`src/rtl/ldl_wrr_v1_if.sv`:
```
// Request-sharing bus between a set of requesters, a downstream sink and
// the weighted round-robin arbiter. The arbiter sits on the slave side.
interface ldl_wrr_v1_if #(
   parameter int BIN_WIDTH = 3,
   parameter int REQ_WIDTH = 1 << BIN_WIDTH,
   parameter int WGT_WIDTH = 4
);

   logic [REQ_WIDTH-1:0]           req;
   logic [REQ_WIDTH*WGT_WIDTH-1:0] wgt;
   logic                           ready;
   logic                           valid;
   logic [REQ_WIDTH-1:0]           ack;
   logic [BIN_WIDTH-1:0]           bin;
   logic                           last;

   // Requester/sink side: drives requests, quotas and sink acceptance.
   modport master (
      output req,
      output wgt,
      output ready,
      input  valid,
      input  ack,
      input  bin,
      input  last
   );

   // Arbiter side: observes requests and returns the grant.
   modport slave (
      input  req,
      input  wgt,
      input  ready,
      output valid,
      output ack,
      output bin,
      output last
   );

endinterface

```
`src/rtl/ldl_wrr_v1.sv`:
```
// Weighted round-robin arbiter with burst quotas. A grant is held for up to
// the owner's weight in accepted beats, or until the owner drops its request,
// then passes to the next eligible requester after the previous owner.
module ldl_wrr_v1 #(
   parameter int BIN_WIDTH = 3,
   parameter int REQ_WIDTH = 1 << BIN_WIDTH,
   parameter int WGT_WIDTH = 4
) (
   input logic           clk,
   input logic           rst_n,
   ldl_wrr_v1_if.slave   bus
);

   typedef enum logic {
      IDLE  = 1'b0,
      GRANT = 1'b1
   } state_t;

   state_t                 state;
   state_t                 state_d;
   logic [BIN_WIDTH-1:0]   ptr;
   logic [BIN_WIDTH-1:0]   ptr_d;
   logic [WGT_WIDTH-1:0]   cnt;
   logic [WGT_WIDTH-1:0]   cnt_d;
   logic [REQ_WIDTH-1:0]   ack_q;
   logic [REQ_WIDTH-1:0]   ack_d;
   logic [BIN_WIDTH-1:0]   bin_q;
   logic [BIN_WIDTH-1:0]   bin_d;

   logic [REQ_WIDTH-1:0]   elig;
   logic [WGT_WIDTH-1:0]   wfield [REQ_WIDTH];
   logic                   found;
   logic [BIN_WIDTH-1:0]   win;
   logic [BIN_WIDTH-1:0]   idx;
   logic                   release_now;
   logic                   take;

   // A requester with a zero quota can never be granted, so it is treated as
   // not requesting at all.
   for (genvar g = 0; g < REQ_WIDTH; g++) begin : g_elig
      assign wfield[g] = bus.wgt[g*WGT_WIDTH +: WGT_WIDTH];
      assign elig[g]   = bus.req[g] & (|wfield[g]);
   end

   // Round-robin search: start just after the last owner and wrap, so the
   // last owner itself is considered only when nobody else is eligible.
   always_comb begin
      found = 1'b0;
      win   = ptr;
      idx   = ptr;
      for (int k = 1; k <= REQ_WIDTH; k++) begin
         idx = BIN_WIDTH'((int'(ptr) + k) % REQ_WIDTH);
         if (!found && elig[idx]) begin
            found = 1'b1;
            win   = idx;
         end
      end
   end

   // Next-state logic: an abandon or an exhausted quota releases the grant,
   // and a release re-selects in the same edge so handover has no bubble.
   always_comb begin
      state_d     = state;
      ptr_d       = ptr;
      cnt_d       = cnt;
      ack_d       = ack_q;
      bin_d       = bin_q;
      release_now = 1'b0;
      take        = 1'b0;

      case (state)
         IDLE: begin
            take = found;
         end
         GRANT: begin
            release_now = !bus.req[bin_q] ||
                          (bus.ready && (cnt == WGT_WIDTH'(1)));
            if (release_now) begin
               if (found) begin
                  take = 1'b1;
               end else begin
                  state_d = IDLE;
                  ack_d   = '0;
               end
            end else if (bus.ready) begin
               cnt_d = cnt - WGT_WIDTH'(1);
            end
         end
         default: begin
            state_d = IDLE;
            ack_d   = '0;
         end
      endcase

      if (take) begin
         state_d    = GRANT;
         ptr_d      = win;
         bin_d      = win;
         cnt_d      = wfield[win];
         ack_d      = '0;
         ack_d[win] = 1'b1;
      end
   end

   // State register; reset parks the pointer on the top index so the first
   // search after reset begins at requester 0.
   always_ff @(posedge clk or negedge rst_n) begin
      if (!rst_n) begin
         state <= IDLE;
         ptr   <= BIN_WIDTH'(REQ_WIDTH - 1);
         cnt   <= '0;
         ack_q <= '0;
         bin_q <= '0;
      end else begin
         state <= state_d;
         ptr   <= ptr_d;
         cnt   <= cnt_d;
         ack_q <= ack_d;
         bin_q <= bin_d;
      end
   end

   assign bus.valid = (state == GRANT);
   assign bus.ack   = ack_q;
   assign bus.bin   = bin_q;
   assign bus.last  = (state == GRANT) && (cnt == WGT_WIDTH'(1));

endmodule
```
`src/flat_wrapper.sv`:
```
// flat-port wrapper written by rule: the top's interface ports become plain ports
module ldl_wrr_v1_flat 
#(
   parameter int BIN_WIDTH = 3,
   parameter int REQ_WIDTH = 1 << BIN_WIDTH,
   parameter int WGT_WIDTH = 4
)
  (clk, rst_n, bus_req, bus_wgt, bus_ready, bus_valid, bus_ack, bus_bin, bus_last);
  ldl_wrr_v1_if #(.BIN_WIDTH(BIN_WIDTH), .REQ_WIDTH(REQ_WIDTH), .WGT_WIDTH(WGT_WIDTH)) bus_i ();
  input logic clk;
  input logic rst_n;
  input wire logic [$bits(bus_i.req)-1:0] bus_req;
  input wire logic [$bits(bus_i.wgt)-1:0] bus_wgt;
  input wire logic [$bits(bus_i.ready)-1:0] bus_ready;
  output wire logic [$bits(bus_i.valid)-1:0] bus_valid;
  output wire logic [$bits(bus_i.ack)-1:0] bus_ack;
  output wire logic [$bits(bus_i.bin)-1:0] bus_bin;
  output wire logic [$bits(bus_i.last)-1:0] bus_last;
  assign bus_i.req = bus_req;
  assign bus_i.wgt = bus_wgt;
  assign bus_i.ready = bus_ready;
  assign bus_valid = bus_i.valid;
  assign bus_ack = bus_i.ack;
  assign bus_bin = bus_i.bin;
  assign bus_last = bus_i.last;
  ldl_wrr_v1 #(.BIN_WIDTH(BIN_WIDTH), .REQ_WIDTH(REQ_WIDTH), .WGT_WIDTH(WGT_WIDTH)) u_core (.clk(clk), .rst_n(rst_n), .bus(bus_i));
endmodule
```
`config.mk`:
```
export PLATFORM = asap7
export DESIGN_NAME = ldl_wrr_v1_flat
export DESIGN_NICKNAME = d
export VERILOG_FILES = /design/src/rtl/ldl_wrr_v1_if.sv /design/src/rtl/ldl_wrr_v1.sv /design/src/flat_wrapper.sv
export SDC_FILE = /design/constraint.sdc
export NUM_CORES = 1
export LEC_CHECK = 0
export BUFFER_PORTS_ARGS = -buffer_cell BUFx2_ASAP7_75t_R
export CORE_ASPECT_RATIO = 1.75
export CORE_UTILIZATION = 57
export CORNER = BC
export DETAILED_ROUTE_END_ITERATION = 16
export GPL_TIMING_DRIVEN = 1
export PLACE_DENSITY = 0.83
export REMOVE_ABC_BUFFERS = 1
export SLEW_MARGIN = 10
export SYNTH_ARGS = -nofsm -noshare
export SYNTH_HDL_FRONTEND = slang
export SYNTH_SLANG_ARGS = --single-unit
```
`constraint.sdc`:
```
# times in ps, capacitances in fF
create_clock -name clk -period 410 [get_ports clk]
set_clock_uncertainty 20 [all_clocks]
set_input_delay 20.5 -clock clk [delete_from_list [all_inputs] [get_ports clk]]
set_output_delay 20.5 -clock clk [all_outputs]
set_load 1 [all_outputs]
```
* Word-level counts from Yosys, hierarchy flattened
Index checks and enable logic that the tools add are counted.
Widths: inputs -> output; s select.
** Cells by class
- Reduce and logical (&&, ||, !) cells :: 32
- Div/mod/pow operators :: 0
- Equality and inequality tests :: 3
- Bitwise gates (word level) :: 10
- Shift operators :: 0
- $lt $le $gt $ge :: 12
- Add/sub/neg operators :: 9
- Mux-type cells :: 53
- Multipliers :: 0
** Operators by type and width (number)
- $lt 3x4->1 const B :: 10
- $mux 8 :: 4
- $reduce_or 4->1 :: 8
- $bmux 1 s3 :: 9
- $mux 3 :: 8
- $mux 4 :: 6
- $mux 1 :: 23
- $add 3x3->3 const B :: 4
- $bmux 4 s3 :: 1
- $logic_and 1x1->1 :: 10
- $and 1x1->1 :: 8
- $logic_not 1->1 :: 8
- $add 3x1->3 const B :: 2
- $add 3x2->3 const B :: 2
- $reduce_and 3->1 :: 2
- $reduce_bool 2->1 :: 3
- $eq 4x1->1 const B :: 1
- $ge 4x4->1 const B :: 1
- $not 3->4 :: 1
- $sub 4x1->4 const B :: 1
- $demux 1 s3 :: 1
- $ge 3x1->1 const B :: 1
- $ne 2x1->1 const B :: 1
- $ne 2x2->1 const B :: 1
- 3 further kinds :: 3
** Storage, ports and cells
- Input bits :: 43
- Bits in registers :: 19
- Memories kept :: 0
- Output and inout bits :: 13
- Memory bits (writable) :: 0
- Latch bits :: 0
- ROM bits :: 0

* Logic depth before layout (Yosys ltp)
Gate-level depths: netlist of the first run.
- Depth in word-level cells :: 31
- Mapped depth :: 16

* Worst setup path after synthesis of the first run
OpenSTA, ideal clock, no wires.
- Path type :: register -> register
- From :: reg u_core.ptr[1]
- To :: reg u_core.cnt[1]
- Setup slack :: 23.7 ps
- Buffers on the path :: 4
- Required time :: 375.2 ps
- Arrival time :: 351.5 ps
- Stages on the path, launching flop included :: 16
- Cells stage by stage :: DFFASRHQNx1 > BUFx6f > BUFx12f > AND2x4 > AO32x2 > AOI22x1 > AND4x1 > AND5x1 > AO221x1 > BUFx6f > XNOR2x1 > BUFx6f > AND2x4 > OA31x2 > OA222x2 > AND3x2
** Between the ends
- Word-level cells in the longest chain between the ends :: 30
- Elaborated cells between the ends (all ways) :: 66
- Classes of those cells :: add/sub (8); eq/ne (1); mux (39); bitwise (1); reduce/logical (17)
** RTL lines
- from (decl) :: line ldl_wrr_v1.sv:21 : logic [BIN_WIDTH-1:0] ptr;
- from (signal assigned) :: line ldl_wrr_v1.sv:110 : ptr <= BIN_WIDTH'(REQ_WIDTH - 1);
- from (signal assigned) :: line ldl_wrr_v1.sv:116 : ptr <= ptr_d;
- $add 3x1->3 :: line ldl_wrr_v1.sv:52 : idx = BIN_WIDTH'((int'(ptr) + k) % REQ_WIDTH);
- $bmux 1 s3 :: line ldl_wrr_v1.sv:53 : if (!found && elig[idx]) begin
- $mux 1 (not written as such) :: line ldl_wrr_v1.sv:53
- $mux 1 :: line ldl_wrr_v1.sv:53
- $logic_not 1->1 :: line ldl_wrr_v1.sv:53
- $logic_and 1x1->1 :: line ldl_wrr_v1.sv:53
- $mux 1 :: line ldl_wrr_v1.sv:53
- $logic_not 1->1 :: line ldl_wrr_v1.sv:53
- [... 14 more ...]
- $logic_not 1->1 :: line ldl_wrr_v1.sv:53
- $logic_and 1x1->1 :: line ldl_wrr_v1.sv:53
- $mux 1 / $mux 3 (equally long branches) :: line ldl_wrr_v1.sv:53
- $mux 1 / $not 3->4 (equally long branches) :: line ldl_wrr_v1.sv:79, ldl_wrr_v1.sv:99
- $mux 1 / $bmux 4 s3 (equally long branches) :: line ldl_wrr_v1.sv:78, ldl_wrr_v1.sv:99
- $pmux 1 s2 / $mux 4 (equally long branches) :: line ldl_wrr_v1.sv:71, ldl_wrr_v1.sv:99
- $ne 2x1->1 (no source line), or another cell as far along
- $reduce_and 3->1 (no source line) / $mux 4 (equally long branches)
- to (signal assigned) :: line ldl_wrr_v1.sv:117 : cnt <= cnt_d;
- to (decl) :: line ldl_wrr_v1.sv:23 : logic [WGT_WIDTH-1:0] cnt;
Parallel ways exist; a longest one is shown, timed or not. The select of a mux whose other input is x is not followed.
A chain may end at the register's enable or synchronous reset.

* Final worst setup path of the first run
- From :: reg u_core.ptr[1]
- To :: reg u_core.cnt[3]
Same word-level chain as after synthesis.

==> metrics.md, run 1 <==
| Metric | Value |
|---|---|
| Status | `completed` |
| Gr usage total | `0.1126` |
| Most used flip-flop cell after synthesis | `DFFASRHQNx1` |
| Multi-input gate area | `27.26 sq um` |
| Synth-to-Final Area Change | `17.59%` |
| Die Wd | `8.156 um` |
| Core area | `~64 sq um` |
| Max Root-Sink Buffers | `2` |
| DP HPWL | `about 810 um` |
| Crit path max fanout | `18` |
| Worst skew pair latency | `roughly 36 ps` |
| RSZ-0062 raised after global routing | `false` |
| Sequential fraction of the synthesis area | `0.1905` |
| Vias per std cell | `7.331` |
| Arrival time at the worst endpoint | `417 ps` |
| N_diodes | `0` |
| Proportion of layout cells with a drive suffix above 1 | `0.4341` |
| Placer Congestion | `0.6419` |
| I/O pins | `56` |
| FF+latch area | `7.203 sq um` |
| Fin. Hold Viols | `0` |
| Cell Area, Synth | `approximately 38 sq um` |
| Initial detailed-routing violation count | `46` |
| Layout fillers | `360` |
| Crit path time final | `approximately 400 ps` |
| Via count | `3409` |
| Synth warnings | `1` |
| Total CTS buffers | `3` |
| Vias in the first global route | `3124` |
| Async set or reset register ratio after synthesis | `1.000` |
| Worst EP required | `426 ps` |
| Buffer count from post-CTS setup fixing | `0` |
| IO Port Bufs | `55` |
| Clock transition at the registers of the reported paths | `between 20 and 30 ps` |
| Worst setup path class | `reg2reg` |
| Final wirelength | `between 900 and 1000 um` |
| Fmax | `2.493 GHz` |
| Synth Instances | `318` |
| #FFs+latches synth | `19` |
| Max-slew violations | `0` |
| DRC errors left | `0` |
| CP endpoint kind | `flop` |
| CTS tree | `built` |
| Largest net degree at the start of global routing | `22` |
| CTS sink cnt | `19` |
| GRT overflow | `0` |
| Unique cell type count in the Yosys netlist | `40` |
| Nets | `431` |
| Slew HR | `0.7965` |
| Initial core utilization | `0.5884` |
| HP Class | `in2async` |
| Period Utilization, post-route | `0.9785` |
| Final setup fails | `0` |
| Crit start category | `flop` |
| Core Util, Final | `0.6919` |
| Htree depth | `1` |
| Slew @ Worst Pin | `65.12 ps` |
| Antenna-violating nets left | `0` |
| CTS Root Cell | `BUFx2` |
| DR WL/cell | `2.056 um` |
| First-pass GRT wire length | `1483 um` |
| DRT Pass-1 Iters | `2` |
| Syn Area/Cell | `0.1189 sq um` |
| Max-cap viol count | `0` |
| Die Ht | `12.77 um` |
| Die Area | `between 100 and 150 sq um` |
| FP Rows | `39` |
[Yosys cell counts (4+ instances only)]
cell type,n,share of area
AOI22x1,4,0.015
INVx1,23,0.027
AND3x1,4,0.0093
AOI21x1,8,0.025
OA21x2,7,0.019
OAI22x1,8,0.031
OA31x2,4,0.023
AO32x1,15,0.046
OAI21x1,9,0.028
NAND3x1,6,0.025
NOR2x1,7,0.016
OA211x2,9,0.028
BUFx2,15,0.029
BUFx6f,4,0.015
OR2x2,16,0.037
AND4x1,6,0.016
AO21x1,14,0.032
AND2x2,39,0.090
OR4x1,14,0.038
OR3x1,14,0.032
DFFASRHQNx1,19,0.19
NAND2x1,37,0.086
[cell type report]
cell class              count  share of cell area
multi-input cells         251              0.6133
flip-flops and latches     19              0.1620
clock buffers               4             0.01017
inverters                  24             0.02394
tie cells                  19             0.01869
well taps                  78             0.05116
repair buffers             70              0.1207
[worst max-delay path, stage by stage, from the launching register on]
cell	delay, ps
DFFASRHQNx1	46
BUFx6f	21
INVx2	20
AO32x1	37
AOI22x1	25
AND4x1	29
AND5x1	34
AO221x1	30
XNOR2x2	43
AND2x2	22
OR3x1	21
OA222x2	21
OA211x2	26
[layout by cell type (no fill, tap or decap), types with 5 or more instances in the layout]
master | netlist | routed
BUFx3 | 3 | 8
AND4x1 | 6 | 6
OR4x1 | 14 | 14
AOI21x1 | 8 | 8
OAI22x1 | 8 | 8
TIEHIx1 | 1 | 19
XNOR2x2 | 3 | 5
BUFx2 | 15 | 63
OAI21x1 | 9 | 9
AO21x1 | 14 | 14
NAND3x1 | 6 | 6
OR3x1 | 14 | 14
OR2x2 | 16 | 16
OA21x2 | 7 | 7
OA211x2 | 9 | 9
AND2x2 | 39 | 39
DFFASRHQNx1 | 19 | 19
NOR2x1 | 7 | 7
AO32x1 | 15 | 15
INVx1 | 23 | 23
NAND2x1 | 37 | 37
[layer usage]
layer  GRT usage  wire length [um]  up-vias  part of all wire
M4       0.01584                75       65             0.078
M6             0                 0        0                 0
M2        0.1960               264     1783              0.28
M7             0                 0        -                 0
M3        0.2705               547      289              0.57
M1             -                 -     1272                 -
M5       0.05939                68        0             0.071
[logic make-up after synthesis]
logic type,synth area share
AOI/OAI and AO/OA,0.3143
and+or+nand+nor,0.3768
other,0.001157
DFF,0.1905
buffers and inverters,0.08639
xor gates and xnor gates,0.03085
[sequential cells by signal, summed over array words and instances (netlist names)]
signal            count
u_core.bus.ack        8
u_core.cnt            4
u_core.bus.bin        3
u_core.ptr            3
u_core.bus.valid      1
[stage by stage]
stage / cells / hold slack [ps] / cell area (sq um) / setup WS, ps / setup TNS, ps
3_3_place_gp: 456 / 10.22 / 43.67 / 12.16 / 0
5_1_grt: 465 / 4.078 / 44.45 / 3.200 / 0
4_1_cts: 465 / 3.158 / 44.48 / 3.868 / 0
2_1_floorplan: 313 / -25.29 / 36.39 / -102.4 / -1124
3_5_place_dp: 456 / 10.66 / 43.67 / 4.857 / 0
6_report: 465 / 2.119 / 44.45 / 8.798 / 0
[final timing paths]
check	from	endpoint	slack, ps	depth (start not counted)
worst max-delay path	u_core.ptr[1]$_DFFE_PN1P_	u_core.cnt[3]$_DFFE_PN0P_	9	12
worst min-delay path	rst_n	u_core.bus.valid$_DFF_PN0_	2	4
worst max register to register	u_core.ptr[1]$_DFFE_PN1P_	u_core.cnt[3]$_DFFE_PN0P_	9	12
worst min register to register	u_core.bus.ack[5]$_DFFE_PN0P_	u_core.bus.ack[5]$_DFFE_PN0P_	18	1
max in group asynchronous	rst_n	u_core.ptr[0]$_DFFE_PN1P_	333	4
min in group clk	bus_ready	u_core.cnt[2]$_DFFE_PN0P_	9	5
[what timing repair did]
item	4_1_cts	5_1_grt
hold buffers	5	0
setup endpoints to repair	0	4
endpoints found under the hold margin	20	0
gates resized for setup	0	2
Power of run 1 is left out: the tool's default activity adds up to more than one toggle a clock period on the data nets, which glitch-free logic cannot reach.
==> run 2: changes to the inputs <==
- CORE_ASPECT_RATIO: 1.75 -> unset
==> run 2 against run 1 <==
  * First-iteration DRC count up 100%
  * Fmax up 1.1%
  * Sequential cell count unchanged
  * Core utilization up 0.079 points
  * Hold slack better by 1.9 ps
  * Critical path type unchanged
==> metrics.md, run 2 (synthesized netlist as in run 1, its figures left out) <==
| Metric | Value |
|---|---|
| Status | `completed` |
| Worst EP required | `just over 400 ps` |
| HP Class | `in2async` |
| Crit path time final | `396.7 ps` |
| Fin. Hold Viols | `0` |
| WP buf/inv | `2` |
| Slew HR | `0.7918` |
| Max reg flops | `8` |
| Worst skew pair latency | `35 ps` |
| Max Root-Sink Buffers | `2` |
| Worst setup path class | `reg2reg` |
| Die Wd | `10.14 um` |
| Fmax | `about 2.5 GHz` |
| DRT Pass-1 Iters | `4` |
| Die Ht | `a little over 10 um` |
| FP Rows | `29` |
| Final wirelength | `913 um` |
| Period Utilization, post-route | `0.9676` |
| IO Port Bufs | `55` |
| CP endpoint kind | `flop` |
| Crit start category | `flop` |
| DP HPWL | `roughly 750 um` |
| GRT overflow | `0` |
| Vias in the first global route | `3069` |
| Crit path largest cell delay | `47 ps` |
| Core area | `63.42 sq um` |
| Max-cap viol count | `0` |
| I/O pins | `56` |
| Die Area | `around 100 sq um` |
| Buffer count from post-CTS setup fixing | `0` |
| Slowest cell on crit path | `DFFASRHQNx1` |
| FF+latch area | `between 7 and 8 sq um` |
| DR WL/cell | `2.052 um` |
| RSZ-0062 raised after global routing | `false` |
| CTS sink cnt | `19` |
| Inst Count DP | `436` |
| Vias per std cell | `7.587` |
| CP top delay family | `compound AO/OA/AOI/OAI gates` |
| Clock transition at the registers of the reported paths | `26 ps` |
| CTS tree | `built` |
| Nets | `approximately 430` |
| Layout Cells excl Fill | `about 450` |
| Placer Congestion | `~0.58` |
| Antenna-violating nets left | `0` |
| Max-slew violations | `0` |
| Final setup fails | `0` |
| Layout fillers | `370` |
| Most common cell after layout, fill and taps aside | `BUFx2` |
| Gr usage total | `0.1101` |
| DRC errors left | `0` |
| Proportion of layout cells with a drive suffix above 1 | `0.4341` |
| First-pass GRT wire length | `1451 um` |
| CP dominant cell by count | `AO32x1` |
| Multi-input gate area | `27.26 sq um` |
| Via count | `3376` |
| N_diodes | `0` |
| Total CTS buffers | `3` |
| Largest net degree at the start of global routing | `27` |
| Slew @ Worst Pin | `66.62 ps` |
| Initial detailed-routing violation count | `93` |
| CTS Root Cell | `BUFx2` |
| Initial core utilization | `0.5961` |
| CP cell instances | `BUFx6f -> INVx2 -> AO32x1 -> AO32x1 -> NOR2x1 -> AND5x1 -> AO221x1 -> XNOR2x2 -> AND2x2 -> OA31x2 -> OA222x2 -> OA211x2` |
| Htree depth | `1` |
| Most frequent cells in the layout | `BUFx2 (63), AND2x2 (39), NAND2x1 (37)` |
| Crit path max fanout | `18` |
| Arrival time at the worst endpoint | `about 400 ps` |
| Synth-to-Final Area Change | `16.20%` |
==> run 2: timing repair <==
item | in CTS | in global routing
gates resized for setup | 0 | 2
endpoints found under the hold margin | 20 | 0
hold buffers | 5 | 0
endpoints found under the setup margin | 0 | 3
==> run 2: worst paths after layout <==
check,slack [ps],end,startpoint,cells after the start
setup / recovery,13,u_core.cnt[3]$_DFFE_PN0P_,u_core.ptr[1]$_DFFE_PN1P_,12
hold / removal,4,u_core.bus.ack[0]$_DFFE_PN0P_,rst_n,4
setup reg to reg,13,u_core.cnt[3]$_DFFE_PN0P_,u_core.ptr[1]$_DFFE_PN1P_,12
hold reg to reg,18,u_core.bus.ack[4]$_DFFE_PN0P_,u_core.bus.ack[4]$_DFFE_PN0P_,1
max in group asynchronous,328,u_core.ptr[1]$_DFFE_PN1P_,rst_n,4
min in group clk,10,u_core.cnt[1]$_DFFE_PN0P_,bus_ready,5
==> run 2: metrics by stage <==
stage	setup WS (ps)	TNS, ps	area (sq um)	hold slack, ps	util
after CTS	6.603	0	43.96	3.788	0.6931
after detailed placement	8.653	0	43.14	10.84	0.6802
final	13.28	0	43.93	3.972	0.6926
after floorplan	-102.4	-1124	36.39	-25.29	-
after global placement	13.49	0	43.14	10.58	0.6802
after global routing	4.981	0	43.93	5.250	0.6926
==> run 2: worst reg2reg max path: stages, from the launching register on <==
cell,delay (ps)
DFFASRHQNx1,47
BUFx6f,22
INVx2,20
AO32x1,34
AO32x1,37
NOR2x1,18
AND5x1,34
AO221x1,30
XNOR2x2,40
AND2x2,23
OA31x2,18
OA222x2,24
OA211x2,19
==> run 2: area by class of cell <==
| class | instances | area share |
|---|---|---|
| clock buffer | 4 | 0.01029 |
| inverter | 24 | 0.02423 |
| multi-input combinational | 251 | 0.6206 |
| sequential | 19 | 0.1640 |
| tap | 58 | 0.03850 |
| tie | 19 | 0.01892 |
| timing repair buffer | 70 | 0.1235 |
==> run 2: per-layer routing <==
layer | wire length [um] | vias up | GRT usage | part of all wire
M7 | 0 | - | 0 | 0
M5 | 44 | 0 | 0.03297 | 0.048
M2 | 305 | 1795 | 0.2544 | 0.33
M1 | - | 1272 | - | -
M4 | 118 | 32 | 0.02068 | 0.13
M6 | 0 | 0 | 0 | 0
M3 | 444 | 277 | 0.2254 | 0.49
Power of run 2 is left out for the same reason.
==> run 3: changes to the inputs <==
- ABC_AREA: unset -> 1
- CORE_UTILIZATION: 57 -> 58
==> run 3 against run 2 <==
  * The flow now finishes with violations (negative hold slack)
  * Register-to-register slack improved by 2 ps
  * Synthesized cell count is 22% higher
  * Global-route usage about the same
  * Synthesized area increased by 14%
  * Highest routed layer unchanged
  * Sequential cell count unchanged
  * Non-clock buffer count grew 29
  * Final cell count grew 26%
  * Critical endpoint is now u_core.cnt[0]$_DFFE_PN0P_
  * First-iteration DRC count grew 6.5%
==> metrics.md, run 3 <==
| Metric | Value |
|---|---|
| CTS Root Cell | `BUFx2` |
| RSZ-0062 raised after global routing | `false` |
| Crit path max fanout | `9` |
| Antenna-violating nets left | `0` |
| Inst Count DP | `525` |
| Crit path time final | `394.3 ps` |
| Synth Instances | `approximately 390` |
| Setup tns final | `0 ps` |
| HP Class | `in2reg` |
| Slew @ Worst Pin | `69.42 ps` |
| Worst skew pair latency | `35 ps` |
| Gr usage total | `0.1098` |
| Core area | `71.86 sq um` |
| First-pass GRT wire length | `1599 um` |
| Unique cell type count in the Yosys netlist | `32` |
| Die Ht | `10.63 um` |
| Worst setup path class | `reg2reg` |
| DRT Pass-1 Iters | `4` |
| Initial core utilization | `0.6013` |
| I/O pins | `56` |
| Initial detailed-routing violation count | `99` |
| CTS sink cnt | `19` |
| Sequential fraction of the synthesis area | `0.1667` |
| Status | `complete, but fails checks` |
| FP Rows | `31` |
| Count leader, synth | `NAND2x1` |
| Max-cap viol count | `0` |
| Failing checks | `negative hold slack` |
| Top cell type by total area after synthesis | `DFFASRHQNx1` |
| Via count | `3804` |
| Syn Area/Cell | `0.1114 sq um` |
| Die Wd | `10.63 um` |
| Worst EP required | `421 ps` |
| Crit start category | `flop` |
| Hold WS | `-0.1911 ps` |
| Most common cell after layout, fill and taps aside | `NAND2x1` |
| Proportion of layout cells with a drive suffix above 1 | `0.2720` |
| Final wirelength | `1033 um` |
| DRC errors left | `0` |
| Core Util, Final | `0.7446` |
| Top post-synthesis cells by count | `NAND2x1 (81), NOR2x1 (57), INVx1 (49), AOI21x1 (44), OAI21x1 (37)` |
| Arrival time at the worst endpoint | `406 ps` |
| CP dominant cell by count | `OAI21x1` |
| Slowest cell on crit path | `DFFASRHQNx1` |
| CP cell instances | `BUFx3 -> XNOR2x2 -> INVx1 -> OAI21x1 -> NAND2x1 -> NOR2x2 -> NAND3x2 -> NOR2x1 -> INVx1 -> OAI21x1 -> OAI21x1 -> NOR2x1 -> NAND2x1 -> NAND2x1 -> NOR3x1 -> OAI21x1` |
| Crit path largest cell delay | `48 ps` |
| DR WL/cell | `1.838 um` |
| #FFs+latches synth | `19` |
| Period Utilization, post-route | `0.9616` |
| IO Port Bufs | `55` |
| Synth-to-Final Area Change | `23.82%` |
| Layout Cells excl Fill | `approximately 560` |
| Fmax | `2.536 GHz` |
| Most used flip-flop cell after synthesis | `DFFASRHQNx1` |
| DP HPWL | `818.5 um` |
| Htree depth | `1` |
| Final setup fails | `0` |
| Largest net degree at the start of global routing | `20` |
| Die Area | `around 110 sq um` |
| Max-slew violations | `0` |
| Synth warnings | `1` |
| CTS tree | `built` |
| Vias in the first global route | `3363` |
| GRT overflow | `0` |
| CP endpoint kind | `flop` |
| Synth area leaders | `DFFASRHQNx1 (17%), NAND2x1 (16%), AOI21x1 (12%)` |
| Clock transition at the registers of the reported paths | `27 ps` |
| Async set or reset register ratio after synthesis | `1.000` |
| Placer Congestion | `0.5720` |
| Nets | `544` |
| CP top delay family | `simple AND/OR/NAND/NOR gates` |
| Max reg flops | `8` |
| WP buf/inv | `3` |
| Vias per std cell | `a little under 7` |
| Most frequent cells in the layout | `NAND2x1 (80), BUFx2 (68), NOR2x1 (57)` |
| Fin. Hold Viols | `1` |
| N_diodes | `0` |
| Cell Area, Synth | `43.22 sq um` |
| Top-area cell type share of the netlist area | `0.1667` |
| Total CTS buffers | `3` |
| Max Root-Sink Buffers | `2` |
| Slew HR | `0.7831` |
run 3: worst min-delay path, delay by kind of cell:
family          cells  cell delay [ps]
simple gates        2               20
compound gates      2               15
buf+inv             1               13
run 3: worst paths after layout:
kind / from / endpoint / slack (ps) / depth (start not counted)
worst max register to register: u_core.ptr[1]$_DFFE_PN1P_ / u_core.cnt[0]$_DFFE_PN0P_ / 16 / 16
worst min-delay path: bus_wgt[11] / u_core.cnt[3]$_DFFE_PN0P_ / -0.2 / 5
min in group asynchronous: rst_n / u_core.cnt[0]$_DFFE_PN0P_ / 4 / 4
worst max-delay path: u_core.ptr[1]$_DFFE_PN1P_ / u_core.cnt[0]$_DFFE_PN0P_ / 16 / 16
worst min register to register: u_core.bus.ack[6]$_DFFE_PN0P_ / u_core.bus.ack[6]$_DFFE_PN0P_ / 26 / 2
max in group asynchronous: rst_n / u_core.ptr[0]$_DFFE_PN1P_ / 329 / 4
run 3: logic make-up after synthesis:
logic type	share of synthesized area
AOI/OAI and AO/OA	0.3128
xor gates and xnor gates	0.03340
buffers and inverters	0.07827
DFF	0.1667
other	0.001012
and+or+nand+nor	0.4079
run 3: routing by layer:
layer | wire length, um | up-vias | track usage | share of wire
M7 | 0 | - | 0 | 0
M6 | 0 | 0 | 0 | 0
M5 | 26 | 0 | 0.02680 | 0.025
M4 | 133 | 31 | 0.01633 | 0.13
M3 | 517 | 294 | 0.2263 | 0.50
M2 | 355 | 2009 | 0.2600 | 0.34
M1 | - | 1470 | - | -
run 3: repair_timing:
action | 4_1_cts | 5_1_grt
hold buffers | 10 | 0
endpoints found under the setup margin | 14 | 4
hold endpoints to repair | 23 | 0
pin swaps | 1 | 4
gates resized for setup | 1 | 3
setup buffers | 7 | 16
run 3: stage by stage:
stage,instance area [sq um],setup slack (ps)
floorplan,43.08,-65.72
global placement,49.86,-17.00
detailed placement,49.86,-25.42
CTS,51.85,3.200
global route,53.51,2.125
finish,53.51,15.72
run 3: final cells by class:
cell class / count / area, sq um
tie: 19 / 0.8311
sequential: 19 / 7.203
timing repair buffer: 99 / 7.946
inverter: 54 / 2.493
tap: 62 / 1.808
fill: 342 / 18.36
clock buffer: 4 / 0.4520
multi-input combinational: 305 / 32.78
Power of run 3 is left out for the same reason.
